$ cat src/rtl/alu_dispatch.sv
`default_nettype none
// ============================================================================
//  Module      : alu_dispatch
//  Description : Initiator side of the ALU handshake for CHIP-8 8XYn
//                arithmetic. Accepts one request from decode, drives the ALU
//                through its reset / release / done sequence, then writes the
//                result to Vx and the carry flag to VF through a single
//                register-file write port. One operation in flight at a time.
//  Revision    : 1.0 - initial release
// ----------------------------------------------------------------------------
//  Parameters
//    TIMEOUT_CYCLES  : maximum number of WAIT cycles before the op is aborted
//    FLAG_REG        : register index that receives the carry flag
//  Ports
//    clk_in          : system clock
//    rst_in          : synchronous reset, active-high
//    start_in        : request strobe, sampled only while idle (busy_out = 0)
//    op_in           : low nibble n of 8XYn; only 4'h4 (ADD) is supported
//    x_in            : destination / first-operand register index
//    vx_in, vy_in    : operand values, valid with start_in
//    busy_out        : high from the cycle after accept until back in IDLE
//    done_out        : one-cycle pulse, both register writes have issued
//    error_out       : one-cycle pulse, unsupported op or ALU timeout
//    alu_rst_out     : ALU reset, high whenever the ALU is not in use
//    alu_in_out      : packed alu_input {op[19:16], operand_a[15:8],
//                      operand_b[7:0]}
//    alu_result_in   : ALU 8-bit result, valid only with alu_done_in
//    alu_overflow_in : ALU carry out, valid only with alu_done_in
//    alu_done_in     : ALU completion
//    wr_en_out       : register-file write enable
//    wr_addr_out     : register-file write index
//    wr_data_out     : register-file write data
// ============================================================================
module alu_dispatch #(
    parameter int         TIMEOUT_CYCLES = 16,
    parameter logic [3:0] FLAG_REG       = 4'hF
) (
    input  logic        clk_in,
    input  logic        rst_in,
    input  logic        start_in,
    input  logic [3:0]  op_in,
    input  logic [3:0]  x_in,
    input  logic [7:0]  vx_in,
    input  logic [7:0]  vy_in,
    output logic        busy_out,
    output logic        done_out,
    output logic        error_out,
    output logic        alu_rst_out,
    output logic [19:0] alu_in_out,
    input  logic [7:0]  alu_result_in,
    input  logic        alu_overflow_in,
    input  logic        alu_done_in,
    output logic        wr_en_out,
    output logic [3:0]  wr_addr_out,
    output logic [7:0]  wr_data_out
);

    // ------------------------------------------------------------------------
    // Constants
    // ------------------------------------------------------------------------
    // 8XY4 is the only arithmetic form this dispatcher forwards to the ALU.
    localparam logic [3:0]  c_NIBBLE_ADD  = 4'h4;
    // ALU-side opcode for addition carried in the alu_input struct.
    localparam logic [3:0]  c_ALU_OP_ADD  = 4'h4;
    localparam logic [19:0] c_ALU_IN_IDLE = {c_ALU_OP_ADD, 8'h00, 8'h00};

    // One spare bit so the counter can hold TIMEOUT_CYCLES without wrapping.
    localparam int                 c_CNT_W    = $clog2(TIMEOUT_CYCLES + 1);
    localparam logic [c_CNT_W-1:0] c_CNT_LAST = c_CNT_W'(TIMEOUT_CYCLES - 1);

    localparam logic [2:0] c_ST_IDLE  = 3'd0;
    localparam logic [2:0] c_ST_ISSUE = 3'd1;
    localparam logic [2:0] c_ST_WAIT  = 3'd2;
    localparam logic [2:0] c_ST_WB_X  = 3'd3;
    localparam logic [2:0] c_ST_WB_F  = 3'd4;
    localparam logic [2:0] c_ST_FIN   = 3'd5;
    localparam logic [2:0] c_ST_ERR   = 3'd6;

    // ------------------------------------------------------------------------
    // Registers and wires
    // ------------------------------------------------------------------------
    logic [2:0]         r_state;
    logic [2:0]         w_next_state;
    logic [3:0]         r_x;
    logic [19:0]        r_alu_in;
    logic [c_CNT_W-1:0] r_wait_cnt;
    logic [7:0]         r_result;
    logic               r_carry;
    logic               w_accept_add;

    // A supported request accepted this cycle; launches the ALU sequence.
    assign w_accept_add = (r_state == c_ST_IDLE) && start_in &&
                          (op_in == c_NIBBLE_ADD);

    // ------------------------------------------------------------------------
    // FSM: state register
    // ------------------------------------------------------------------------
    always_ff @(posedge clk_in) begin
        if (rst_in) begin
            r_state <= c_ST_IDLE;
        end else begin
            r_state <= w_next_state;
        end
    end

    // ------------------------------------------------------------------------
    // FSM: next-state logic
    // ------------------------------------------------------------------------
    always_comb begin
        w_next_state = r_state;
        case (r_state)
            c_ST_IDLE: begin
                if (start_in) begin
                    w_next_state = (op_in == c_NIBBLE_ADD) ? c_ST_ISSUE
                                                           : c_ST_ERR;
                end
            end
            c_ST_ISSUE: w_next_state = c_ST_WAIT;
            c_ST_WAIT: begin
                // Completion takes priority over an expiring timeout.
                if (alu_done_in) begin
                    w_next_state = c_ST_WB_X;
                end else if (r_wait_cnt == c_CNT_LAST) begin
                    w_next_state = c_ST_ERR;
                end
            end
            c_ST_WB_X:  w_next_state = c_ST_WB_F;
            c_ST_WB_F:  w_next_state = c_ST_FIN;
            c_ST_FIN:   w_next_state = c_ST_IDLE;
            c_ST_ERR:   w_next_state = c_ST_IDLE;
            default:    w_next_state = c_ST_IDLE;
        endcase
    end

    // ------------------------------------------------------------------------
    // Datapath: operand latch, timeout counter, result capture
    // ------------------------------------------------------------------------
    always_ff @(posedge clk_in) begin
        if (rst_in) begin
            r_x        <= 4'h0;
            r_alu_in   <= c_ALU_IN_IDLE;
            r_wait_cnt <= '0;
            r_result   <= 8'h00;
            r_carry    <= 1'b0;
        end else begin
            // Operands are loaded at accept so they are already on the ALU
            // inputs during ISSUE, while the ALU is still held in reset, and
            // stay put until the next accepted request. Rejected requests
            // leave the ALU inputs untouched.
            if (w_accept_add) begin
                r_x      <= x_in;
                r_alu_in <= {c_ALU_OP_ADD, vx_in, vy_in};
            end

            if (r_state == c_ST_ISSUE) begin
                r_wait_cnt <= '0;
            end else if (r_state == c_ST_WAIT) begin
                r_wait_cnt <= r_wait_cnt + 1'b1;
            end

            // ALU outputs may be undefined outside done, so they are only
            // sampled on the completion cycle inside WAIT.
            if ((r_state == c_ST_WAIT) && alu_done_in) begin
                r_result <= alu_result_in;
                r_carry  <= alu_overflow_in;
            end
        end
    end

    // ------------------------------------------------------------------------
    // FSM: output decode
    // ------------------------------------------------------------------------
    always_comb begin
        busy_out    = 1'b0;
        done_out    = 1'b0;
        error_out   = 1'b0;
        alu_rst_out = 1'b1;
        wr_en_out   = 1'b0;
        wr_addr_out = 4'h0;
        wr_data_out = 8'h00;
        alu_in_out  = r_alu_in;

        if (rst_in) begin
            // Reset overrides the current state immediately so that a write
            // pending in this cycle is dropped rather than issued.
            alu_in_out = c_ALU_IN_IDLE;
        end else begin
            case (r_state)
                c_ST_IDLE: begin
                end
                c_ST_ISSUE: begin
                    busy_out = 1'b1;
                end
                c_ST_WAIT: begin
                    busy_out    = 1'b1;
                    alu_rst_out = 1'b0;
                end
                c_ST_WB_X: begin
                    busy_out    = 1'b1;
                    wr_en_out   = 1'b1;
                    wr_addr_out = r_x;
                    wr_data_out = r_result;
                end
                c_ST_WB_F: begin
                    // Issued after the Vx write so that when x is the flag
                    // register the flag value is what remains.
                    busy_out    = 1'b1;
                    wr_en_out   = 1'b1;
                    wr_addr_out = FLAG_REG;
                    wr_data_out = {7'b0, r_carry};
                end
                c_ST_FIN: begin
                    busy_out = 1'b1;
                    done_out = 1'b1;
                end
                c_ST_ERR: begin
                    busy_out  = 1'b1;
                    error_out = 1'b1;
                end
                default: begin
                end
            endcase
        end
    end

endmodule
`default_nettype wire

$ cat config.mk
export PLATFORM = asap7
export DESIGN_NAME = alu_dispatch
export DESIGN_NICKNAME = d
export VERILOG_FILES = /design/src/rtl/alu_dispatch.sv
export SDC_FILE = /design/constraint.sdc
export NUM_CORES = 1
export LEC_CHECK = 0
export CAP_MARGIN = 20
export CORE_MARGIN = 0.75
export CORE_UTILIZATION = 56
export CORNER = BC
export DETAILED_ROUTE_END_ITERATION = 10
export DONT_BUFFER_PORTS = 1
export GPL_TIMING_DRIVEN = 0
export PLACE_DENSITY = 0.86
export SYNTH_ARGS = -nofsm -noshare
export SYNTH_HDL_FRONTEND = slang
export SYNTH_SLANG_ARGS = --single-unit
$ cat constraint.sdc
# times in ps, capacitances in fF
create_clock -name clk_in -period 155 [get_ports clk_in]
set_input_delay 23.25 -clock clk_in [delete_from_list [all_inputs] [get_ports clk_in]]
set_output_delay 23.25 -clock clk_in [all_outputs]
set_load 0.5 [all_outputs]
Word level (Yosys, flattened, before mapping) --
Index checks and enable logic that the tools add are counted.
Operators by class: add/subtract/negate cells 1, equality and inequality tests 10, multiplexer cells 20, reduce and logical (&&, ||, !) cells 8
Operators with widths (count):
- 16-bit two-way mux | 1
- 8-bit case mux with 2 select lines | 1
- 3-bit case mux with 5 select lines | 1
- 3-bit two-way mux | 4
- 1-bit two-way mux | 10
- 3-bit == test, second input constant | 3
- 8-bit two-way mux | 1
- 4-bit case mux with 2 select lines | 1
- 3-bit by 2-bit == test with 1-bit output, second input constant | 2
- 6-bit OR reduction | 1
- 5-bit by 1-bit adder with 5-bit output, second input constant | 1
- 5-bit by 4-bit == test with 1-bit output, second input constant | 1
- 4-bit by 3-bit == test with 1-bit output, second input constant | 1
- 4-bit two-way mux | 1
- 2-bit OR reduction | 2
- 3-bit by 1-bit == test with 1-bit output, second input constant | 1
- 1-bit logical AND | 3
- 3-bit logical NOT | 1
- 3-bit inequality test, second input constant | 1
- 2-bit inequality test, second input constant | 1
- 2-bit AND reduction | 1
Storage, ports and cells: register bits after elaboration 37, logic and storage cells 45

Logic depth before layout (Yosys ltp) --
Gate-level depths: netlist (run 1).
depth in word-level cells 4, depth in mapped cells 7, depth with buffers taken out 4

Least setup slack after synthesis (run 1) --
No wires, ideal clock.
path type reg2reg, start register r_state[0], end register r_alu_in[0], data arrival time 156.9 ps, data required time 139.9 ps, setup slack -16.9 ps, cell stages (with the launch flop) 7, path buffers 2, clock period less this slack 171.9 ps, path through DFFHQNx1 BUFx6f AND4x1 AND4x2 BUFx6f AND2x2 OA21x2
On the way: cells in the longest elaborated chain, start to end 3
RTL lines:
- start: declaration | line 82 | logic [2:0] r_state;
- start signal: assignment | line 100 | r_state <= c_ST_IDLE;
- start signal: assignment | line 102 | r_state <= w_next_state;
- 3-bit logical NOT | line 92 | assign w_accept_add = (r_state == c_ST_IDLE) && start_in &&
- 1-bit logical AND (2 in series) | line 92
- end signal: assignment | line 141 | r_alu_in <= c_ALU_IN_IDLE;
- end signal: assignment | line 152 | r_alu_in <= {c_ALU_OP_ADD, vx_in, vy_in};
- end: declaration | line 85 | logic [19:0] r_alu_in;
Every way passes these cells. A chain may end at the register's enable or synchronous reset.

Worst setup path after layout (run 1) --
start register r_state[0], end output wr_addr_out[1]
On the way: cells in the longest elaborated chain, start to end 3, elaborated cells between the ends (all ways) 4, those cells by class eq/ne (2); mux (2)
RTL lines:
- 3-bit == test / 3-bit by 2-bit == test with 1-bit output (equally long branches) | line 188 | case (r_state)
- 4-bit case mux with 2 select lines (*) | line 188
- 4-bit two-way mux (*) | line 183 | if (rst_in) begin
- end: declaration | line 54 | output logic [3:0] wr_addr_out,
Mark *: on every way between the ends. The rest lies on a longest branch, timed or not.

==> qor.csv, run 1 <==
metric,value,unit
fin. max-slew vios,0,
Port Buf Inserts,0,
cell at the slowest stage of the critical path,DFFHQNx1,
Critical Path Start,r_state[0]$_SDFFE_PP0P_,
placer congestion estimate,0.549,
register area,10.8,µm²
Pleak,25.4,nW
layout cell share with drive strength beyond 1,51.8,%
worst slew pin tran,42.5,ps
Clock Path Buffers,2,
gr busiest metal,M3,
worst reg2reg path endpoint,r_alu_in[6]$_SDFFE_PP0P_,
Post-Route WL,558,µm
DRT antenna net count,0,
Fin. Hold Viols,0,
failing checks,setup timing,
overall global routing resource usage,9.55,%
final-layout fill cell count,250,
M3 Usage GRT,19.3,%
die width,8.61,µm
RR Startpoint,r_state[2]$_SDFFE_PP0P_,
"Seq/Total Area, Yosys",38.1,%
Crit Path Class,register to output pin,
R2R Setup Slk,-29,ps
nets@finish,317,
vias,2083,
synthesized instance count,223,
GRT Residual Overflow,0,
CP dominant cell by count,OR2x2,
row count,26,
largest net degree at the start of global routing,11,
Finish-stage setup viols,53,
CP max FO,5,
M4 Use GR,4.67,%
worst hold path class,primary input to register,
DP HPWL,361,µm
TritonCTS buffer count,5,
DP Area,30.4,µm²
Post-route DRC,0,
CORE AREA,49.7,µm²
worst hold path depth,2,
RSZ-0062 raised after global routing,true,
Rel. slew slack,86.7,%
"Distinct cells, synth",28,
Initial Util,57.0,%
Yosys top cell area share,38.1,%
data arrival time of the worst path,169,ps
Final Skew,2.23,ps
H-tree depth,2,
PD cells,25300,mW/mm²
Netlist Area Pre-Place,28.3,µm²
die height,8.61,µm
hold_ws,3.23,ps
fraction of the cycle the final worst path needs,124,%
Final Critical Period,192,ps
clk root buf,BUFx2,
Iter 0 DRT Violations,14,
Worst Path Required,132,ps
worst skew pair latency,37,ps
Syn Area/Cell,0.127,µm²
worst reg2reg path depth,7,
max_cap viols,0,
worst-path cell chain,BUFx6f -> OR2x2 -> OR2x2 -> AO21x2 -> AOI21x1,
# IOs,74,
crit end category,output pin,
drt pass-1 iters,3,
clk sink count,37,
Synth warnings,1,
die area,74.1,µm²
total inserted antenna cells,0,
DR WL/cell,1.68,µm
vias in the first global route,2059,
Via density,6.27,
global-route wire length before repair,919,µm
Peak VDD IR,5900,µV
biggest area consumer among synthesized cells,DFFHQNx1,
CP max stage delay,41,ps
Area Overhead vs Synth,27.9,%
kind of cell adding the most delay to the critical path,flip-flops,
ranking of synthesized cells by area,"DFFHQNx1, NOR2x1, OA21x2",
status,"finished, violations left",
register bit total from synthesis,37,
CTS tree,done,
Startpoint Class,register,
Final WS setup,-37.2,ps
Worst-path clk slew,24,ps
hold endpoint,r_result[3]$_SDFFE_PP0P_,
Worst Hold Launch,alu_result_in[3],
Post-Layout Inst Area,36.2,µm²
area of the multi-input gates,16.2,µm²
CP Buf/Inv Count,1,
M2 Usage GRT,18.3,%
max frequency,5200,MHz
[area by class of cell]
cell class | count | area share, %
plain buffers | 17 | 5.36
clock buffers | 7 | 1.53
inverters | 10 | 1.37
multi-input cells | 154 | 44.7
flip-flops and latches | 37 | 29.8
well taps | 52 | 4.19
tie cells | 4 | 0.483
repair buffers | 51 | 12.5
[cell usage after synthesis (all sizes together)]
cell / number
XNOR2: 1
OR5: 2
NAND2: 15
BUF: 20
AND3: 6
OA211: 11
DFFHQN: 37
OAI21: 1
OAI22: 1
AND2: 23
OA21: 24
AO21: 1
OR2: 3
AND4: 4
OR3: 8
OR4: 2
NOR2: 46
NAND3: 1
TIEHI: 1
NOR3: 1
AOI21: 4
INV: 10
TIELO: 1
[worst max path at each step]
stage / endpoint / slack, ps / depth (start not counted)
after detailed placement: r_alu_in[4]$_SDFFE_PP0P_ / -21 / 6
after CTS: wr_addr_out[1] / -38 / 5
after global placement: r_x[3]$_SDFFE_PP0P_ / -21 / 6
after floorplan: r_alu_in[0]$_SDFFE_PP0P_ / -15 / 6
after global routing: wr_addr_out[2] / -45 / 5
final: wr_addr_out[1] / -37 / 5
[sequential cells by signal, indices dropped and copies added (netlist names)]
signal      cells
r_carry         1
r_result        8
r_x             4
r_state         3
r_alu_in       16
r_wait_cnt      5
[per-stage QoR]
step | setup TNS [ps] | setup WS, ps | total power, W | std cells | utilization, %
after floorplan | -289 | -15.1 | 0.000617 | 225 | -
after global placement | -489 | -20.9 | 0.000632 | 277 | 61.1
after detailed placement | -513 | -21.5 | 0.000633 | 277 | 61.1
after CTS | -1077 | -37.9 | 0.000878 | 324 | 71.1
after global routing | -1691 | -44.7 | 0.000937 | 332 | 72.9
final | -1365 | -37.2 | 0.000915 | 332 | 72.9
[layout by cell type (no fill, tap or decap)]
cell / count
AND2x2: 3
AND2x4: 20
AND3x1: 6
AND4x1: 3
AND4x2: 1
AO21x2: 1
AOI21x1: 4
BUFx12f: 1
BUFx2: 45
BUFx3: 12
BUFx4f: 2
BUFx6f: 15
DFFHQNx1: 36
DFFHQNx2: 1
INVx1: 8
INVx3: 2
NAND2x1: 14
NAND2x2: 1
NAND3x2: 1
NOR2x1: 46
NOR3x1: 1
OA211x2: 11
OA21x2: 24
OAI21x1: 1
OAI22x1: 1
OR2x2: 2
OR2x6: 1
OR3x1: 7
OR3x2: 1
OR4x1: 2
OR5x1: 2
TIEHIx1: 1
TIELOx1: 3
XNOR2x2: 1
[per-layer routing]
layer,vias to the layer above,wire length [µm]
M1,832,-
M2,1056,193
M3,147,268
M4,48,63
M5,0,32
M6,0,0
M7,-,0
[report_power, final]
part           internal (W)  total (W)  leakage (nW)  switching [W]
clock             0.0000674   0.000184         0.348       0.000117
combinational      0.000174   0.000310          19.0       0.000136
sequential         0.000400   0.000421          6.11      0.0000213
[what timing repair did]
item                                    4_1_cts  5_1_grt
endpoints found under the setup margin       48       53
pin swaps                                    33        6
resized for setup                            35        6
setup buffers                                10        9
endpoints found under the hold margin        29        1
hold buffers                                 29        1
gates cloned                                  4        0
[cells by family after synthesis]
family | synth area share [%]
compound gates | 16.1
flops | 38.1
xor+xnor | 0.566
other cells | 0.309
buf+inv | 8.34
simple gates | 36.6
Note: power is estimated with default switching activity, not from simulation.
==> run 2, diff against run 1 <==
--- a/config.mk
+++ b/config.mk
@@ -15,2 +15,3 @@
 export PLACE_DENSITY = 0.86
+export SKIP_CTS_REPAIR_TIMING = 1
 export SYNTH_ARGS = -nofsm -noshare
==> constraint.sdc (replaced) <==
# times in ps, capacitances in fF
create_clock -name clk_in -period 155 [get_ports clk_in]
set_input_delay 31 -clock clk_in [delete_from_list [all_inputs] [get_ports clk_in]]
set_output_delay 31 -clock clk_in [all_outputs]
set_load 0.5 [all_outputs]
==> qor.csv, run 2 (synthesized netlist as in run 1, its figures left out) <==
metric,value,unit
PD cells,28000,mW/mm²
Worst-path clk slew,26,ps
dpl ws,-20.4,ps
Layout Cells excl Fill,320,
Startpoint Class,register,
Rel. slew slack,86.8,%
worst hold path class,primary input to register,
die width,8.61,µm
Final Skew,3.15,ps
Worst Path Required,124,ps
routed length on M3,275,µm
largest net degree at the start of global routing,12,
Crit Path Class,register to output pin,
Fin. Hold Viols,0,
Finish-stage setup viols,54,
M2 Wirelength,205,µm
Pleak,26.7,nW
"commonest non-fill, non-tap cell in the layout",NOR2x1,
data arrival time of the worst path,172,ps
DP Cell Count,277,
Peak VDD IR,9780,µV
failing checks,setup timing,
max frequency,4920,MHz
die area,74.1,µm²
DR WL/cell,1.79,µm
Via density,6.28,
TritonCTS buffer count,5,
CORE AREA,49.7,µm²
worst slew pin tran,42.3,ps
Final Critical Period,203,ps
CTS tree,done,
Top Registers,"r_alu_in x16, r_result x8, r_wait_cnt x5",
fraction of the cycle the final worst path needs,131,%
fin. max-slew vios,0,
Clock Path Buffers,2,
GRT Residual Overflow,0,
clk sink count,37,
Reg with most FFs,r_alu_in,
vias in the first global route,1738,
drt pass-1 iters,2,
Port Buf Inserts,0,
layout cell share with drive strength beyond 1,50.4,%
cell at the slowest stage of the critical path,DFFHQNx1,
CP max FO,5,
most frequent cells in the layout,"NOR2x1, DFFHQNx1, BUFx2, OA21x2, AND2x4",
global-route wire length before repair,776,µm
vias,2011,
RSZ-0062 raised after global routing,true,
Initial Util,57.0,%
overall global routing resource usage,8.17,%
# IOs,74,
Area Overhead vs Synth,27.8,%
DP HPWL,367,µm
placer congestion estimate,0.548,
crit end category,output pin,
H-tree depth,2,
status,"finished, violations left",
WL M4,47,µm
Post-Route WL,574,µm
Iter 0 DRT Violations,45,
worst skew pair latency,38,ps
max reg flops,16,
CP max stage delay,41,ps
total inserted antenna cells,0,
die height,8.61,µm
max_cap viols,0,
worst-path cell chain,BUFx6f -> OR2x6 -> OR2x2 -> AO21x2 -> AOI21x1,
DRT antenna net count,0,
row count,26,
Final WS setup,-48.3,ps
nets@finish,304,
Post-route DRC,0,
clk root buf,BUFx2,
[run 2: worst paths after layout]
kind	end	cells past startpoint	start	slack, ps
max	wr_addr_out[3]	5	r_state[0]$_SDFFE_PP0P_	-48
min	r_alu_in[2]$_SDFFE_PP0P_	2	vy_in[2]	3
max reg2reg	r_result[3]$_SDFFE_PP0P_	10	r_state[0]$_SDFFE_PP0P_	-41
min reg2reg	r_wait_cnt[2]$_SDFFE_PP0P_	2	r_wait_cnt[2]$_SDFFE_PP0P_	47
[run 2: routing by layer]
layer  vias to the layer above  global-route usage (%)  share of wire (%)
M3                         115                    14.6                 48
M6                           0                       0                  0
M2                        1040                    16.5                 36
M5                           0                    5.54                7.8
M7                           -                       0                  0
M1                         807                       -                  -
M4                          49                    3.90                8.2
[run 2: power by group]
part / leakage, nW / internal, W / switching (W)
clock network: 0.718 / 0.000139 / 0.000121
logic: 19.9 / 0.000191 / 0.000140
registers: 6.11 / 0.000400 / 0.0000229
[run 2: through the flow]
step                      cell area, µm²  util (%)  TNS, ps  total power (W)  hold WS, ps
final                               36.2      72.8    -1651          0.00101         3.22
after global routing                36.2      72.8    -1933          0.00104         1.63
after CTS                           31.3      62.9    -1191         0.000882        -2.01
after detailed placement            30.4      61.1     -557         0.000633         42.2
after global placement              30.4      61.1     -553         0.000632         42.2
after floorplan                     28.8         -     -322         0.000617         42.1
[run 2: final cells by class]
| type | instances | area [µm²] |
|---|---|---|
| Buffer | 16 | 1.79 |
| Clock buffer | 8 | 0.904 |
| Fill cell | 243 | 13.5 |
| Inverter | 10 | 0.496 |
| Multi-Input combinational cell | 154 | 16.5 |
| Sequential cell | 37 | 10.8 |
| Tap cell | 52 | 1.52 |
| Tie cell | 4 | 0.175 |
| Timing Repair Buffer | 39 | 4.02 |
[run 2: critical path, delay by kind of cell (launching register included)]
family / cells / cell delay [ps]
DFF: 1 / 41
and+or+nand+nor: 2 / 37
buffers and inverters: 1 / 16
AOI/OAI and AO/OA: 2 / 38
==> run 3, diff against run 2 <==
- CORE_ASPECT_RATIO: not set -> 1.25
- SKIP_CTS_REPAIR_TIMING: 1 -> not set
==> qor.csv, run 3 (synthesized netlist as in run 1, its figures left out) <==
metric,value,unit
status,"finished, violations left",
failing checks,setup timing,
Pleak,24.0,nW
Final WS setup,-45.5,ps
Port Buf Inserts,0,
Iter 0 DRT Violations,35,
fin. max-slew vios,0,
Final Skew,3.04,ps
crit end category,output pin,
Switching Share,28.1,%
CP max FO,5,
drt pass-1 iters,2,
M3 Usage GRT,18.8,%
worst hold path class,primary input to register,
Peak VDD IR,6990,µV
overall global routing resource usage,9.16,%
Clock Path Buffers,2,
DR WL/cell,1.75,µm
worst slew pin tran,44.0,ps
Reg with most FFs,r_alu_in,
sequential share of power,43.7,%
M2 Wirelength,179,µm
clk sink count,37,
max reg flops,16,
Comb power frac,28.6,%
vias,1943,
most frequent cells in the layout,"NOR2x1, DFFHQNx1, OA21x2, BUFx2, AND2x4",
fraction of the cycle the final worst path needs,129,%
switching pwr,0.000271,W
Initial Util,57.2,%
global-route wire length before repair,856,µm
kind of cell adding the most delay to the critical path,flip-flops,
nets@finish,291,
Fin. Hold Viols,0,
die width,7.86,µm
largest net degree at the start of global routing,12,
setup_tns,-1542,ps
die area,74.3,µm²
die height,9.45,µm
worst-path cell chain,OR2x2 -> OR2x2 -> AO21x2 -> AOI21x1,
WL M4,66,µm
Final Critical Period,200,ps
row count,29,
total inserted antenna cells,0,
CTS tree,done,
Crit Path Class,register to output pin,
gr busiest metal,M3,
Top Registers,"r_alu_in x16, r_result x8, r_wait_cnt x5",
H-tree depth,2,
TritonCTS buffer count,5,
Rel. slew slack,86.2,%
Worst-path clk slew,26,ps
CORE AREA,49.5,µm²
Clk pwr share,27.8,%
CP max stage delay,48,ps
DRT antenna net count,0,
cell at the slowest stage of the critical path,DFFHQNx1,
"commonest non-fill, non-tap cell in the layout",NOR2x1,
PD cells,27900,mW/mm²
Int Pwr,0.000693,W
vias in the first global route,1982,
max_cap viols,0,
CP dominant cell by count,OR2x2,
M4 Use GR,5.18,%
Post-route DRC,0,
Startpoint Class,register,
# IOs,74,
M2 Usage GRT,17.6,%
Worst Path Required,124,ps
CP Buf/Inv Count,0,
hold_ws,3.75,ps
RSZ-0062 raised after global routing,true,
data arrival time of the worst path,169,ps
placer congestion estimate,0.512,
Via density,6.23,
Post-Route WL,545,µm
DP HPWL,387,µm
Area Overhead vs Synth,22.2,%
Finish-stage setup viols,52,
max frequency,4990,MHz
layout cell share with drive strength beyond 1,46.5,%
routed length on M3,269,µm
worst skew pair latency,39,ps
clk root buf,BUFx2,
GRT Residual Overflow,0,
[run 3: changes by cell type in the layout (fill, tap and decap cells not counted), moves of 2 or more]
cell     delta
BUFx6f      -6
BUFx12      -2
BUFx2       -2
BUFx3       -5
NAND2x2     -2
NAND2x1     +2
[run 3: area by class of cell]
class                   instances  area, µm²
multi-input cells             154       16.2
tie cells                       4      0.175
fillers                       246       14.9
plain buffers                  16       1.79
flip-flops and latches         37       10.8
clock buffers                   7      0.919
repair buffers                 26       2.52
well taps                      58       1.69
inverters                      10      0.510
[run 3: layer usage]
metal | up-vias | share of wire [%]
M1 | 780 | -
M2 | 986 | 33
M3 | 136 | 49
M4 | 41 | 12
M5 | 0 | 5.3
M6 | 0 | 0
M7 | - | 0
[run 3: worst reg2reg max path, stage delays in order (launching register included)]
cell	delay, ps
DFFHQNx1	47
BUFx3	24
AND4x1	25
AND4x2	38
BUFx6f	21
AND2x4	15
OA21x2	15
[run 3: repair_timing]
action / 4_1_cts / 5_1_grt
pin swaps: 13 / 27
gates cloned: 4 / 0
setup buffers: 7 / 7
endpoints found under the hold margin: 9 / 0
hold buffers: 9 / 0
gates resized for setup: 25 / 15
endpoints found under the setup margin: 50 / 52
[run 3: worst paths after layout]
path	start	end	slack, ps	depth (start not counted)
max reg2reg	r_state[0]$_SDFFE_PP0P_	r_alu_in[5]$_SDFFE_PP0P_	-37	6
max	r_state[1]$_SDFFE_PP0P_	wr_addr_out[3]	-45	4
min	vx_in[1]	r_alu_in[9]$_SDFFE_PP0P_	4	2
min reg2reg	r_wait_cnt[2]$_SDFFE_PP0P_	r_wait_cnt[2]$_SDFFE_PP0P_	46	2
[run 3: stage by stage]
| step | worst slack (ps) | area (µm²) | instances | power [W] | utilization [%] |
|---|---|---|---|---|---|
| after global placement | -20.5 | 30.5 | 283 | 0.000633 | 61.7 |
| after floorplan | -15.1 | 28.8 | 225 | 0.000617 | - |
| after global routing | -50.2 | 34.6 | 312 | 0.000990 | 69.9 |
| after CTS | -46.7 | 33.4 | 307 | 0.000933 | 67.6 |
| after detailed placement | -20.2 | 30.5 | 283 | 0.000634 | 61.7 |
| final | -45.5 | 34.6 | 312 | 0.000964 | 69.9 |
[run 3: power groups by stage]
| stage | sequential (W) | clock (W) | combinational (W) |
|---|---|---|---|
| final | 0.000421 | 0.000268 | 0.000275 |
| after global routing | 0.000422 | 0.000280 | 0.000287 |
| after CTS | 0.000420 | 0.000269 | 0.000245 |
| after detailed placement | 0.000435 | 0 | 0.000198 |
| after global placement | 0.000435 | 0 | 0.000198 |
| after floorplan | 0.000434 | 0 | 0.000184 |
